**src/rtl/coherence_pkg.sv**
```systemverilog
`default_nettype none
// ============================================================================
// Module   : coherence_pkg
// Purpose  : Shared encodings for the snooping coherence controller: line
//            states, bus/snoop command codes, CPU-side FSM state type, and
//            the snoop next-state function used by the line array.
// Ports    : none (package)
// Config   : COHERENCE_MESI_EN (consumed by coherence_ctrl) enables state E
// Revision : 1.0 - initial release
// ============================================================================
package coherence_pkg;

  // Line states as seen on dbg_state
  localparam logic [1:0] ST_I = 2'b00;
  localparam logic [1:0] ST_S = 2'b01;
  localparam logic [1:0] ST_M = 2'b10;
  localparam logic [1:0] ST_E = 2'b11;

  // Bus and snoop command codes
  localparam logic [1:0] CMD_WRITE_BACK = 2'b00;
  localparam logic [1:0] CMD_READ_MISS  = 2'b01;
  localparam logic [1:0] CMD_WRITE_MISS = 2'b10;
  localparam logic [1:0] CMD_INVALIDATE = 2'b11;

  // CPU-side transaction FSM
  typedef enum logic [2:0] {
    FSM_IDLE = 3'd0,
    FSM_WB   = 3'd1,
    FSM_MISS = 3'd2,
    FSM_UPG  = 3'd3,
    FSM_DONE = 3'd4
  } fsm_state_t;

  // State of a valid, tag-matching line after a snooped command.
  // INVALIDATE on M is a protocol error; the line is simply dropped.
  function automatic logic [1:0] snoop_next_state(input logic [1:0] cur,
                                                  input logic [1:0] cmd);
    logic [1:0] nxt;
    nxt = cur;
    case (cmd)
      CMD_READ_MISS:  if (cur == ST_M || cur == ST_E) nxt = ST_S;
      CMD_WRITE_MISS: nxt = ST_I;
      CMD_INVALIDATE: nxt = ST_I;
      default:        nxt = cur;
    endcase
    return nxt;
  endfunction

endpackage
`default_nettype wire

```
**src/rtl/coherence_line_array.sv**
```systemverilog
`default_nettype none
// ============================================================================
// Module   : coherence_line_array
// Purpose  : Direct-mapped tag/state storage with one CPU lookup/write port
//            and one snoop port. Snoops update the array every cycle; the
//            CPU lookup returns the post-snoop state of its line.
// Ports    : clock, reset_n        - clock, async active-low reset
//            idx                   - CPU-side line select (lookup and write)
//            look_tag, look_state  - tag and post-snoop state of line idx
//            wr_en/wr_tag/wr_state - CPU-side line update
//            snoop_valid/cmd/addr  - snooped transaction
//            snoop_write_back      - this cache holds the snooped line dirty
//            dbg_idx, dbg_state    - registered state of any line
// Revision : 1.0 - initial release
// ============================================================================
module coherence_line_array
  import coherence_pkg::*;
#(
  parameter int NUM_LINES = 4,
  parameter int ADDR_W    = 8
) (
  input  logic                             clock,
  input  logic                             reset_n,
  input  logic [$clog2(NUM_LINES)-1:0]     idx,
  output logic [ADDR_W-$clog2(NUM_LINES)-1:0] look_tag,
  output logic [1:0]                       look_state,
  input  logic                             wr_en,
  input  logic [ADDR_W-$clog2(NUM_LINES)-1:0] wr_tag,
  input  logic [1:0]                       wr_state,
  input  logic                             snoop_valid,
  input  logic [1:0]                       snoop_cmd,
  input  logic [ADDR_W-1:0]                snoop_addr,
  output logic                             snoop_write_back,
  input  logic [$clog2(NUM_LINES)-1:0]     dbg_idx,
  output logic [1:0]                       dbg_state
);

  localparam int IDX_W = $clog2(NUM_LINES);
  localparam int TAG_W = ADDR_W - IDX_W;

  logic [TAG_W-1:0] tags   [NUM_LINES];
  logic [1:0]       states [NUM_LINES];

  logic [IDX_W-1:0] snoop_idx;
  logic [TAG_W-1:0] snoop_tag;
  logic             snoop_hit;
  logic [1:0]       snoop_next;

  assign snoop_idx = snoop_addr[IDX_W-1:0];
  assign snoop_tag = snoop_addr[ADDR_W-1:IDX_W];
  assign snoop_hit = snoop_valid && (tags[snoop_idx] == snoop_tag) &&
                     (states[snoop_idx] != ST_I);
  assign snoop_next = snoop_next_state(states[snoop_idx], snoop_cmd);

  // Only a dirty line is supplied; E and S are clean.
  assign snoop_write_back = snoop_hit && (states[snoop_idx] == ST_M) &&
                            (snoop_cmd == CMD_READ_MISS || snoop_cmd == CMD_WRITE_MISS);

  assign look_tag   = tags[idx];
  assign look_state = (snoop_hit && snoop_idx == idx) ? snoop_next : states[idx];
  assign dbg_state  = states[dbg_idx];

  // CPU write already accounts for the post-snoop view, so it wins on a clash.
  always_ff @(posedge clock or negedge reset_n) begin
    if (!reset_n) begin
      for (int i = 0; i < NUM_LINES; i++) begin
        tags[i]   <= '0;
        states[i] <= ST_I;
      end
    end else begin
      for (int i = 0; i < NUM_LINES; i++) begin
        if (wr_en && idx == IDX_W'(i)) begin
          tags[i]   <= wr_tag;
          states[i] <= wr_state;
        end else if (snoop_hit && snoop_idx == IDX_W'(i)) begin
          states[i] <= snoop_next;
        end
      end
    end
  end

endmodule
`default_nettype wire

```
**src/rtl/coherence_ctrl.sv**
```systemverilog
`default_nettype none
// ============================================================================
// Module   : coherence_ctrl
// Purpose  : Per-cache snooping coherence controller: direct-mapped line
//            array plus one CPU-side transaction FSM (IDLE/WB/MISS/UPG/DONE)
//            driving a registered bus request interface.
// Ports    : clock, reset_n                  - clock, async active-low reset
//            cpu_req/write/addr, cpu_done/hit - CPU access handshake
//            bus_req/cmd/addr, bus_gnt        - shared bus request/grant
//            bus_shared (MESI only)           - other cache holds the line
//            snoop_valid/cmd/addr             - snooped transaction
//            snoop_write_back, snoop_abort    - supply dirty line / abort mem
//            dbg_idx, dbg_state               - line state display
// Config   : `define COHERENCE_MESI_EN adds state E and the bus_shared input;
//            default build is pure MSI.
// Revision : 1.0 - initial release
// ============================================================================
module coherence_ctrl
  import coherence_pkg::*;
#(
  parameter int NUM_LINES = 4,
  parameter int ADDR_W    = 8
) (
  input  logic                         clock,
  input  logic                         reset_n,
  input  logic                         cpu_req,
  input  logic                         cpu_write,
  input  logic [ADDR_W-1:0]            cpu_addr,
  output logic                         cpu_done,
  output logic                         cpu_hit,
  output logic                         bus_req,
  output logic [1:0]                   bus_cmd,
  output logic [ADDR_W-1:0]            bus_addr,
  input  logic                         bus_gnt,
`ifdef COHERENCE_MESI_EN
  input  logic                         bus_shared,
`endif
  input  logic                         snoop_valid,
  input  logic [1:0]                   snoop_cmd,
  input  logic [ADDR_W-1:0]            snoop_addr,
  output logic                         snoop_write_back,
  output logic                         snoop_abort,
  input  logic [$clog2(NUM_LINES)-1:0] dbg_idx,
  output logic [1:0]                   dbg_state
);

  localparam int IDX_W = $clog2(NUM_LINES);
  localparam int TAG_W = ADDR_W - IDX_W;

  fsm_state_t        state, state_n;
  logic              bus_req_n;
  logic [1:0]        bus_cmd_n;
  logic [ADDR_W-1:0] bus_addr_n;
  logic [ADDR_W-1:0] req_addr, req_addr_n;
  logic              req_write, req_write_n;
  logic              hit_q, hit_n;

  logic [IDX_W-1:0]  look_idx;
  logic [TAG_W-1:0]  cmp_tag;
  logic [TAG_W-1:0]  look_tag;
  logic [1:0]        look_state;
  logic              line_hit;
  logic              wr_en;
  logic [TAG_W-1:0]  wr_tag;
  logic [1:0]        wr_state;
  logic [1:0]        fill_state;

  // In IDLE the live CPU address is looked up; afterwards the latched one.
  assign look_idx = (state == FSM_IDLE) ? cpu_addr[IDX_W-1:0] : req_addr[IDX_W-1:0];
  assign cmp_tag  = (state == FSM_IDLE) ? cpu_addr[ADDR_W-1:IDX_W] : req_addr[ADDR_W-1:IDX_W];
  assign line_hit = (look_tag == cmp_tag) && (look_state != ST_I);

`ifdef COHERENCE_MESI_EN
  assign fill_state = req_write ? ST_M : (bus_shared ? ST_S : ST_E);
`else
  assign fill_state = req_write ? ST_M : ST_S;
`endif

  coherence_line_array #(
    .NUM_LINES (NUM_LINES),
    .ADDR_W    (ADDR_W)
  ) u_array (
    .clock            (clock),
    .reset_n          (reset_n),
    .idx              (look_idx),
    .look_tag         (look_tag),
    .look_state       (look_state),
    .wr_en            (wr_en),
    .wr_tag           (wr_tag),
    .wr_state         (wr_state),
    .snoop_valid      (snoop_valid),
    .snoop_cmd        (snoop_cmd),
    .snoop_addr       (snoop_addr),
    .snoop_write_back (snoop_write_back),
    .dbg_idx          (dbg_idx),
    .dbg_state        (dbg_state)
  );

  assign snoop_abort = snoop_write_back;
  assign cpu_done    = (state == FSM_DONE);
  assign cpu_hit     = cpu_done && hit_q;

  always_ff @(posedge clock or negedge reset_n) begin
    if (!reset_n) begin
      state     <= FSM_IDLE;
      bus_req   <= 1'b0;
      bus_cmd   <= CMD_WRITE_BACK;
      bus_addr  <= '0;
      req_addr  <= '0;
      req_write <= 1'b0;
      hit_q     <= 1'b0;
    end else begin
      state     <= state_n;
      bus_req   <= bus_req_n;
      bus_cmd   <= bus_cmd_n;
      bus_addr  <= bus_addr_n;
      req_addr  <= req_addr_n;
      req_write <= req_write_n;
      hit_q     <= hit_n;
    end
  end

  always_comb begin
    state_n     = state;
    bus_req_n   = bus_req;
    bus_cmd_n   = bus_cmd;
    bus_addr_n  = bus_addr;
    req_addr_n  = req_addr;
    req_write_n = req_write;
    hit_n       = hit_q;
    wr_en       = 1'b0;
    wr_tag      = look_tag;
    wr_state    = look_state;

    case (state)
      FSM_IDLE: begin
        if (cpu_req) begin
          req_addr_n  = cpu_addr;
          req_write_n = cpu_write;
          hit_n       = 1'b0;
          if (line_hit && (!cpu_write || look_state == ST_M)) begin
            state_n = FSM_DONE;
            hit_n   = 1'b1;
`ifdef COHERENCE_MESI_EN
          end else if (line_hit && look_state == ST_E) begin
            // Exclusive clean line: upgrade locally, no bus traffic.
            wr_en    = 1'b1;
            wr_state = ST_M;
            state_n  = FSM_DONE;
            hit_n    = 1'b1;
`endif
          end else if (line_hit) begin
            state_n    = FSM_UPG;
            bus_req_n  = 1'b1;
            bus_cmd_n  = CMD_INVALIDATE;
            bus_addr_n = cpu_addr;
          end else if (look_state == ST_M) begin
            state_n    = FSM_WB;
            bus_req_n  = 1'b1;
            bus_cmd_n  = CMD_WRITE_BACK;
            bus_addr_n = {look_tag, cpu_addr[IDX_W-1:0]};
          end else begin
            state_n    = FSM_MISS;
            bus_req_n  = 1'b1;
            bus_cmd_n  = cpu_write ? CMD_WRITE_MISS : CMD_READ_MISS;
            bus_addr_n = cpu_addr;
          end
        end
      end

      FSM_WB: begin
        // Completes unchanged even if a snoop demoted the victim meanwhile.
        if (bus_gnt) begin
          wr_en      = 1'b1;
          wr_state   = ST_I;
          state_n    = FSM_MISS;
          bus_cmd_n  = req_write ? CMD_WRITE_MISS : CMD_READ_MISS;
          bus_addr_n = req_addr;
        end
      end

      FSM_MISS: begin
        if (bus_gnt) begin
          wr_en     = 1'b1;
          wr_tag    = req_addr[ADDR_W-1:IDX_W];
          wr_state  = fill_state;
          bus_req_n = 1'b0;
          state_n   = FSM_DONE;
        end
      end

      FSM_UPG: begin
        // Line lost to a snoop before grant: request stays up as a write miss.
        if (!line_hit) begin
          bus_cmd_n = CMD_WRITE_MISS;
          state_n   = FSM_MISS;
        end else if (bus_gnt) begin
          wr_en     = 1'b1;
          wr_state  = ST_M;
          bus_req_n = 1'b0;
          state_n   = FSM_DONE;
        end
      end

      FSM_DONE: state_n = FSM_IDLE;

      default: state_n = FSM_IDLE;
    endcase
  end

endmodule
`default_nettype wire

```
**config.mk**
```make
export PLATFORM = ihp-sg13g2
export DESIGN_NAME = coherence_ctrl
export DESIGN_NICKNAME = d
export VERILOG_FILES = /design/src/rtl/coherence_pkg.sv /design/src/rtl/coherence_line_array.sv /design/src/rtl/coherence_ctrl.sv
export SDC_FILE = /design/constraint.sdc
export NUM_CORES = 1
export LEC_CHECK = 0
export ABC_AREA = 0
export BUFFER_PORTS_ARGS = -buffer_cell sg13g2_buf_4
export CORE_MARGIN = 20
export CORE_UTILIZATION = 60
export CTS_CLUSTER_SIZE = 7
export DETAILED_ROUTE_END_ITERATION = 10
export GPL_TIMING_DRIVEN = 0
export PLACE_DENSITY_LB_ADDON = 0.2
export SYNTH_ARGS = -nofsm -noshare
export SYNTH_HDL_FRONTEND = slang
export SYNTH_SLANG_ARGS = --single-unit
```
**constraint.sdc**
```tcl
create_clock -name clock -period 2.75 [get_ports clock]
set_input_delay 0.1375 -clock clock [delete_from_list [all_inputs] [get_ports clock]]
set_output_delay 0.1375 -clock clock [all_outputs]
set_load 0.01 [all_outputs]
```
==> qor.yml, run 1 <==
setup_path:
  path_buf_inv: 9
  critPathKind: "flop to flop"
  critPathCaptureType: "flop"
  arrival_ns: 2.75
  start_kind: "flop"
  path_cells: "buf_8, buf_2, or3_1, buf_8, buf_4, mux2_1, buf_4, buf_8, mux2_2, mux2_1, nand4_1, buf_4, or3_1, buf_4, a21oi_2, nand3_1, buf_8, mux2_1"
  slowest_delay_ns: 0.21
  cp.required_ns: 2.88
  cpMaxStageDelayCell: "mux2_2"
  r2r_slack_ns: 0.12
  crit_fanout: 8
  cp_top_family: "buffers and inverters"
grt:
  grt_pass1_wl_mm: 23.8
  grtUsagemetal3_pct: 14.0
  grt.metal4_usage_pct: 0
  grt.overflow.total: 0
  grt_use_total_pct: 9.33
  use_metal2_pct: 24.6
  grt_busiest_layer: "Metal2"
  grt_max_degree: 9
  grt_pass1_vias: 3483
  antenna_found_initial: 0
clock_network:
  cts_tree: "built"
  numClockSinks: 56
  path_clk_slew_ns: 0.06
  cts_buffer_depth: 2
  cts_root_buf: "buf_4"
  insertion_delay_ns: 0.24
  cts_hold_buf: 0
  cts_made_buffers: 9
  htree_num_levels: 3
min_path:
  hold_class: "input pin to flop"
layout:
  area_growth_pct: 13.4
  final_layout_size_suffix_gt1_share_pct: 15.7
  final_cell_mix: "mux2_1, buf_4, dfrbpq_1, buf_1, o21ai_1"
  nets: 524
  post-route-util_pct: 71.8
  layout_commonest_cell: "mux2_1"
  n_antenna_cell: 0
synthesis:
  ys_seq_area_share_pct: 37.1
  synth.distinct_cells: 30
  synth_area_um2: 7390
  netlist_instances: 416
  synthesis.nets: 442
  yosys_most_used_dff: "dfrbpq_1"
  yosys_warnings: 1
  synth_seq_cells: 56
  avgSynthCellArea_um2: 17.8
drt:
  wl_mm: 15.2
  vias: 3399
  drc: 0
  post_drt_wl_per_cell_um: 30.7
  drtIter0Drc: 311
  viasPerCell: 6.85
  antenna_left: 0
  dr.pass1.iters: 4
power_and_ir_drop:
  ir_worst_vdd_mv: 6.61
  p_per_area_nw_per_um2: 549
  p_leak_nw: 261
timing:
  post-route-period-util_pct: 95.5
  fmaxAchievable_mhz: 381
  fin_ws_ns: 0.124
  timing.hold.ws_ns: 0.0850
  min_period_ns: 2.63
  worst_pin_slew_ns: 0.485
  hold_viol_final: 0
  final-setup-viol-count: 0
  drv_fanout: 0
  clock_skew_ns: 0.0121
  drv_slew: 0
  tns_ns: 0
  rsz0062_at_grt: "no"
  maxSlewHeadroom_pct: 80.6
place:
  dpl.hpwl_mm: 11.9
  place_ws_ns: -0.266
  gp_congestion: 0.480
  io_buffer_count: 41
die:
  die_w_um: 151
  coreArea_um2: 11700
  pin_count: 43
  design.die.area_um2: 22800
  die_h_um: 151
  rows: 28
  start_util_pct: 63.3
  tap_cells: 0
status:
  status: "finished, final reports clean"
job:
  maxCapViolCount: 0
==> per-layer routing <==
| layer | vias to the layer above | routed length, um |
|---|---|---|
| Metal1 | 1695 | - |
| Metal2 | 1570 | 8060 |
| Metal3 | 134 | 6280 |
| Metal4 | 0 | 881 |
| Metal5 | - | 0 |
==> tightest hold or removal path: cells and delay by family <==
kind | cells | cell delay (ns)
buf+inv | 2 | 0.10
compound gates | 1 | 0.06
==> flip-flops by register name, indices dropped and copies added, names as in the netlist <==
signal / count
req_write: 1
bus_cmd: 2
bus_addr: 8
hit_q: 1
req_addr: 8
u_array.states: 8
u_array.tags: 24
state: 3
bus_req: 1
==> per-stage QoR <==
step / total power (W) / instance area [um^2] / cells
after detailed placement: 0.00423 / 8170 / 482
after CTS: 0.00457 / 8360 / 496
after global routing: 0.00486 / 8380 / 496
after floorplan: 0.00357 / 7390 / 416
after global placement: 0.00410 / 7990 / 457
final: 0.00460 / 8380 / 496
==> worst paths after layout <==
| kind | start | to | cells past startpoint |
|---|---|---|---|
| setup / recovery | state[1] | u_array.tags[5] | 18 |
| hold / removal | cpu_addr[6] | req_addr[6] | 3 |
| setup reg to reg | state[1] | u_array.tags[5] | 18 |
| hold reg to reg | hit_q | hit_q | 2 |
| max in group asynchronous | reset_n | u_array.tags[13] | 4 |
| min in group asynchronous | reset_n | u_array.tags[23] | 2 |
==> cells in the mapped netlist, types with 7 or more instances <==
cell type,count,share of area [%]
nor2b_1,7,0.86
mux4_1,13,6.7
a21o_1,11,1.9
nand3_1,11,1.3
nor2_1,23,2.3
buf_4,10,2.0
mux2_1,98,24
inv_1,23,1.7
a21oi_1,14,1.7
xnor2_1,10,2.0
o21ai_1,29,3.6
buf_1,12,1.2
nand2_1,27,2.7
and2_1,14,1.7
dfrbpq_1,56,37
nor3_1,8,0.98
==> timing repair <==
action,in CTS,in global routing
setup buffers,5,0
setup endpoints to repair,43,40
pin swaps,3,2
hold endpoints to repair,0,0
resized for setup,4,5
==> power breakdown <==
group	internal (W)	switching (W)	total [W]
Sequential	0.00161	0.000186	0.00179
Combinational	0.00135	0.00116	0.00251
Clock	0.000121	0.000181	0.000302
Total	0.00307	0.00153	0.00460
==> final cells by class <==
cell class / instances / area [um^2]
multi-input combinational: 307 / 4190
fill: 536 / 3300
sequential: 56 / 2740
timing repair buffer: 71 / 847
buffer: 30 / 345
clock buffer: 9 / 131
inverter: 23 / 125
==> logic make-up (layout without fill, tap and decap cells) <==
kind of cell | count (synthesis) | count (layout) | synth area share, %
buffers and inverters | 53 | 133 | 6.21
AO/OA/AOI/OAI | 61 | 61 | 8.44
XOR/XNOR | 13 | 13 | 2.55
multiplexers | 111 | 111 | 30.7
AND/OR/NAND/NOR | 122 | 122 | 14.9
flip-flops | 56 | 56 | 37.1
(Power assumes the default switching activity.)
==> run 2, diff against run 1 <==
Settings changed: CTS_CLUSTER_DIAMETER from default to 150, SYNTH_HIERARCHICAL from default to 1.
==> run 2 against run 1 <==
  * Synthesized cell count shrank 15%
  * First-iteration DRC count grew 11%
  * Total power shrank 6.4%
  * Critical path type unchanged
  * Largest power group unchanged
==> qor.yml, run 2 <==
die:
  tap_cells: 0
  die_w_um: 146
  pin_count: 43
  design.die.area_um2: 21200
  coreArea_um2: 10700
  start_util_pct: 62.5
  die_h_um: 146
  rows: 27
status:
  status: "finished, final reports clean"
timing:
  rsz0062_at_grt: "yes"
  maxSlewHeadroom_pct: 86.7
  drv_fanout: 0
  worst_pin_slew_ns: 0.333
  tns_ns: 0
  clock_skew_ns: 0.0101
  fin_ws_ns: 0.0372
  drv_slew: 0
  min_period_ns: 2.71
  post-route-period-util_pct: 98.6
  fmaxAchievable_mhz: 369
  final-setup-viol-count: 0
  hold_viol_final: 0
synthesis:
  avgSynthCellArea_um2: 19.0
  yosysMostFrequentCell: "dfrbpq_1"
  synth_seq_cells: 56
  synth.top_cell.area_share_pct: 40.9
  synthesis.nets: 379
  synth_commonest_cells: "dfrbpq_1, mux2_1, o21ai_1"
  synth_area_um2: 6710
  ys_top_cells_by_area: "dfrbpq_1, mux2_1, mux4_1"
  yosys.area.top_type: "dfrbpq_1"
  ys_seq_area_share_pct: 40.9
  yosys_most_used_dff: "dfrbpq_1"
  yosys_warnings: 4
  netlist_instances: 353
  synth.distinct_cells: 34
clock_network:
  cts_tree: "built"
  cts_made_buffers: 9
  cts_root_buf: "buf_4"
  cts_buffer_depth: 2
  path_clk_slew_ns: 0.05
  insertion_delay_ns: 0.24
  cts_hold_buf: 0
  numClockSinks: 56
  htree_num_levels: 3
layout:
  final_layout_size_suffix_gt1_share_pct: 21.7
  top_register: "u_array/tags"
  nets: 521
  final_cell_mix: "buf_1, buf_4, mux2_1, dfrbpq_1, o21ai_1"
  design_area_um2: 8380
  largest_reg_flops: 24
  area_growth_pct: 25.0
  layout_commonest_cell: "buf_1"
  n_antenna_cell: 0
drt:
  dr.pass1.iters: 5
  post_drt_wl_per_cell_um: 31.8
  viasPerCell: 7.12
  drtIter0Drc: 344
  drc: 0
  antenna_left: 0
  vias: 3508
  wl_mm: 15.7
grt:
  grt.overflow.total: 0
  grt_pass1_vias: 3355
  grt_use_total_pct: 9.74
  grt_max_degree: 9
  antenna_found_initial: 0
  grt_pass1_wl_mm: 23.4
place:
  placed_area_um2: 7480
  io_buffer_count: 40
  gp_congestion: 0.485
  place_ws_ns: -1.19
  dpl.hpwl_mm: 10.4
setup_path:
  start_kind: "flop"
  critPathCaptureType: "flop"
  arrival_ns: 2.82
  critPathKind: "flop to flop"
  crit_fanout: 8
  cp.required_ns: 2.86
power_and_ir_drop:
  p_leak_nw: 222
  ir_worst_vdd_mv: 3.92
  p_per_area_nw_per_um2: 514
job:
  maxCapViolCount: 0
min_path:
  hold_class: "input pin to flop"
run 2: worst paths after layout:
kind / start / endpoint / slack [ns] / cells after the start
setup / recovery: state[0] / bus_addr[7] / 0.04 / 23
max in group asynchronous: reset_n / u_array/tags[18] / 1.99 / 4
min in group asynchronous: reset_n / bus_addr[4] / 0.40 / 3
hold / removal: cpu_addr[4] / req_addr[4] / 0.09 / 2
setup reg to reg: state[0] / bus_addr[7] / 0.04 / 23
hold reg to reg: bus_addr[3] / bus_addr[3] / 0.29 / 2
run 2: final cells by class:
class,instances,area (um^2)
buffer,22,379
clock buffer,9,131
fill,394,2350
inverter,12,67.1
multi-input combinational,259,3540
sequential,56,2770
timing repair buffer,135,1500
run 2: where the power goes:
| group | internal (W) | switching (W) |
|---|---|---|
| clock | 0.000121 | 0.000177 |
| sequential | 0.00162 | 0.000192 |
| combinational | 0.00121 | 0.000988 |
| total | 0.00295 | 0.00136 |
run 2: kinds of logic after synthesis:
| logic type | count (synthesis) | synth area share (%) |
|---|---|---|
| XOR/XNOR | 13 | 2.81 |
| multiplexers | 70 | 24.3 |
| buffers and inverters | 38 | 6.85 |
| AO/OA/AOI/OAI | 59 | 8.84 |
| AND/OR/NAND/NOR | 117 | 16.3 |
| flip-flops | 56 | 40.9 |
run 2: routing by layer:
layer | up-vias | track usage, % | wire length [um]
Metal5 | - | 0 | 5
Metal4 | 3 | 0.498 | 1350
Metal3 | 245 | 14.0 | 6350
Metal2 | 1638 | 26.1 | 7980
Metal1 | 1622 | - | -
run 2: critical path, cell delays in order, from the launching register on:
cell,delay [ns]
dfrbpq_2,0.22
buf_16,0.08
nor3_2,0.12
buf_4,0.17
mux2_2,0.21
buf_8,0.09
mux4_1,0.18
buf_1,0.10
nand2b_1,0.05
a21oi_2,0.06
nor4_2,0.17
buf_1,0.11
buf_1,0.07
buf_1,0.06
buf_1,0.06
buf_1,0.06
buf_1,0.07
and4_1,0.15
a21oi_2,0.09
buf_8,0.10
buf_8,0.07
buf_2,0.11
o21ai_1,0.07
o21ai_1,0.09
run 2: what timing repair did:
action                                  4_1_cts  5_1_grt
endpoints found under the setup margin       47       42
setup buffers                                62       19
pin swaps                                    13       18
gates resized for setup                      52       12
run 2: metrics by stage:
| step | util (%) | hold WS (ns) | cells | total power (W) |
|---|---|---|---|---|
| finish | 78.1 | 0.0942 | 493 | 0.00431 |
| global route | 78.1 | 0.0681 | 493 | 0.00449 |
| CTS | 77.6 | 0.0952 | 487 | 0.00416 |
| detailed placement | 69.7 | 0.284 | 419 | 0.00357 |
| global placement | 68.0 | 0.280 | 393 | 0.00348 |
| floorplan | - | 0.219 | 353 | 0.00307 |
==> run 3, diff against run 2 <==
Settings changed: CORE_UTILIZATION 60 to 61, CTS_BUF_LIST from default to sg13g2_buf_4.
==> run 3 against run 2 <==
  * Global-route usage shrank 0.60 points
  * Flip-flop and latch count is the same
  * Non-clock buffer count shrank 22
  * Routed wire length shrank 7.8%
  * Largest power group unchanged
==> qor.yml, run 3 (same netlist as run 2, synthesis figures left out) <==
status:
  status: "finished, final reports clean"
drt:
  wl_mm: 14.5
  antenna_left: 0
  drtIter0Drc: 337
  vias: 3278
  drc: 0
  dr.pass1.iters: 4
  viasPerCell: 6.96
  post_drt_wl_per_cell_um: 30.7
timing:
  final-setup-viol-count: 0
  maxSlewHeadroom_pct: 86.5
  rsz0062_at_grt: "yes"
  fmaxAchievable_mhz: 377
  worst_pin_slew_ns: 0.338
  hold_viol_final: 0
  clock_skew_ns: 0.00714
  drv_slew: 0
  min_period_ns: 2.65
  tns_ns: 0
  drv_fanout: 0
  post-route-period-util_pct: 96.5
clock_network:
  cts_hold_buf: 0
  insertion_delay_ns: 0.24
  cts_root_buf: "buf_4"
  path_clk_slew_ns: 0.06
  cts_made_buffers: 9
  cts_buffer_depth: 2
  htree_num_levels: 3
  numClockSinks: 56
  cts_tree: "built"
power_and_ir_drop:
  p_leak_nw: 224
  p_switching_w: 0.00128
  p_sw_share_pct: 31.0
  internal_power_w: 0.00285
  pwr-share-comb_pct: 49.1
  p_clk_share_pct: 7.3
  totalPowerFinal_w: 0.00413
  ir_worst_vdd_mv: 5.08
  p_per_area_nw_per_um2: 513
  seqPwrFrac_pct: 43.6
die:
  start_util_pct: 62.8
  die_w_um: 145
  pin_count: 43
  coreArea_um2: 10700
  design.die.area_um2: 21000
  tap_cells: 0
  die_h_um: 145
  rows: 27
grt:
  grt.overflow.total: 0
  use_metal2_pct: 24.0
  grt_busiest_layer: "Metal2"
  grt_pass1_vias: 3204
  antenna_found_initial: 0
  grt.metal4_usage_pct: 0.0659
  grt_max_degree: 9
  grtUsagemetal3_pct: 13.8
  grt_pass1_wl_mm: 21.9
  grt_use_total_pct: 9.14
layout:
  design_area_um2: 8050
  final_layout_size_suffix_gt1_share_pct: 19.7
  largest_reg_flops: 24
  top_register: "u_array/tags"
  area_growth_pct: 20.1
  nets: 499
  n_antenna_cell: 0
  multi_input_area_um2: 3530
  layout_commonest_cell: "buf_1"
  fill_cells: 453
  final-seq-area_um2: 2750
  final_cell_mix: "buf_1, buf_4, dfrbpq_1, mux2_1, o21ai_1"
setup_path:
  cp.required_ns: 2.87
  arrival_ns: 2.77
  r2r_cells: 21
  start_kind: "flop"
  critPathKind: "flop to flop"
  crit_fanout: 8
  critPathCaptureType: "flop"
min_path:
  hold_depth: 2
  hold_class: "input pin to flop"
job:
  maxCapViolCount: 0
place:
  placed_area_um2: 7480
  dpl.hpwl_mm: 10.3
  io_buffer_count: 40
  gp_congestion: 0.506
run 3: worst max-delay path, stage by stage (launching register included):
cell	delay [ns]
dfrbpq_1	0.19
buf_8	0.08
nor3_2	0.17
mux2_2	0.25
buf_8	0.09
mux4_1	0.26
nand2b_1	0.11
a21oi_2	0.07
nor4_2	0.18
buf_1	0.10
buf_1	0.06
buf_1	0.06
buf_1	0.06
buf_1	0.07
buf_1	0.06
and4_1	0.16
a21oi_2	0.10
buf_8	0.11
buf_8	0.08
buf_2	0.11
o21ai_1	0.05
o21ai_1	0.09
run 3: final timing paths:
kind	to	startpoint	slack, ns
setup reg to reg	bus_addr[5]	state[2]	0.1
max in group asynchronous	state[0]	reset_n	1.94
setup / recovery	bus_addr[5]	state[2]	0.1
hold reg to reg	bus_addr[3]	bus_addr[3]	0.29
min in group asynchronous	u_array/tags[4]	reset_n	0.45
hold / removal	req_addr[1]	cpu_addr[1]	0.09
run 3: per-stage QoR:
stage | hold WS [ns] | setup WS, ns | std cells | utilization (%)
CTS | 0.0823 | 0.00506 | 459 | 74.4
finish | 0.0927 | 0.0953 | 471 | 75.4
floorplan | 0.219 | 0.0445 | 353 | -
global route | 0.0608 | -0.0550 | 471 | 75.4
detailed placement | 0.284 | -1.04 | 418 | 70.0
global placement | 0.279 | -0.492 | 393 | 68.3
run 3: power by group through the flow:
stage | Sequential [W] | Combinational [W] | Clock, W
final | 0.00180 | 0.00203 | 0.000301
after global routing | 0.00183 | 0.00216 | 0.000340
after CTS | 0.00179 | 0.00193 | 0.000308
after detailed placement | 0.00181 | 0.00176 | 0
after global placement | 0.00180 | 0.00169 | 0
after floorplan | 0.00176 | 0.00131 | 0
run 3: timing repair:
action / in CTS / in global routing
gates cloned: 0 / 0
resized for setup: 28 / 14
setup buffers: 33 / 18
endpoints found under the setup margin: 47 / 41
endpoints found under the hold margin: 0 / 0
pin swaps: 8 / 12
run 3: cell type report:
class | instances | area share [%]
Multi-Input combinational cell | 259 | 43.8
Timing Repair Buffer | 113 | 15.1
Buffer | 22 | 4.51
Sequential cell | 56 | 34.2
Clock buffer | 9 | 1.62
Inverter | 12 | 0.834
run 3: per-layer routing:
| layer | share of wire (%) | wire, um |
|---|---|---|
| Metal5 | 0.29 | 42 |
| Metal2 | 51 | 7370 |
| Metal4 | 6.6 | 954 |
| Metal3 | 42 | 6090 |
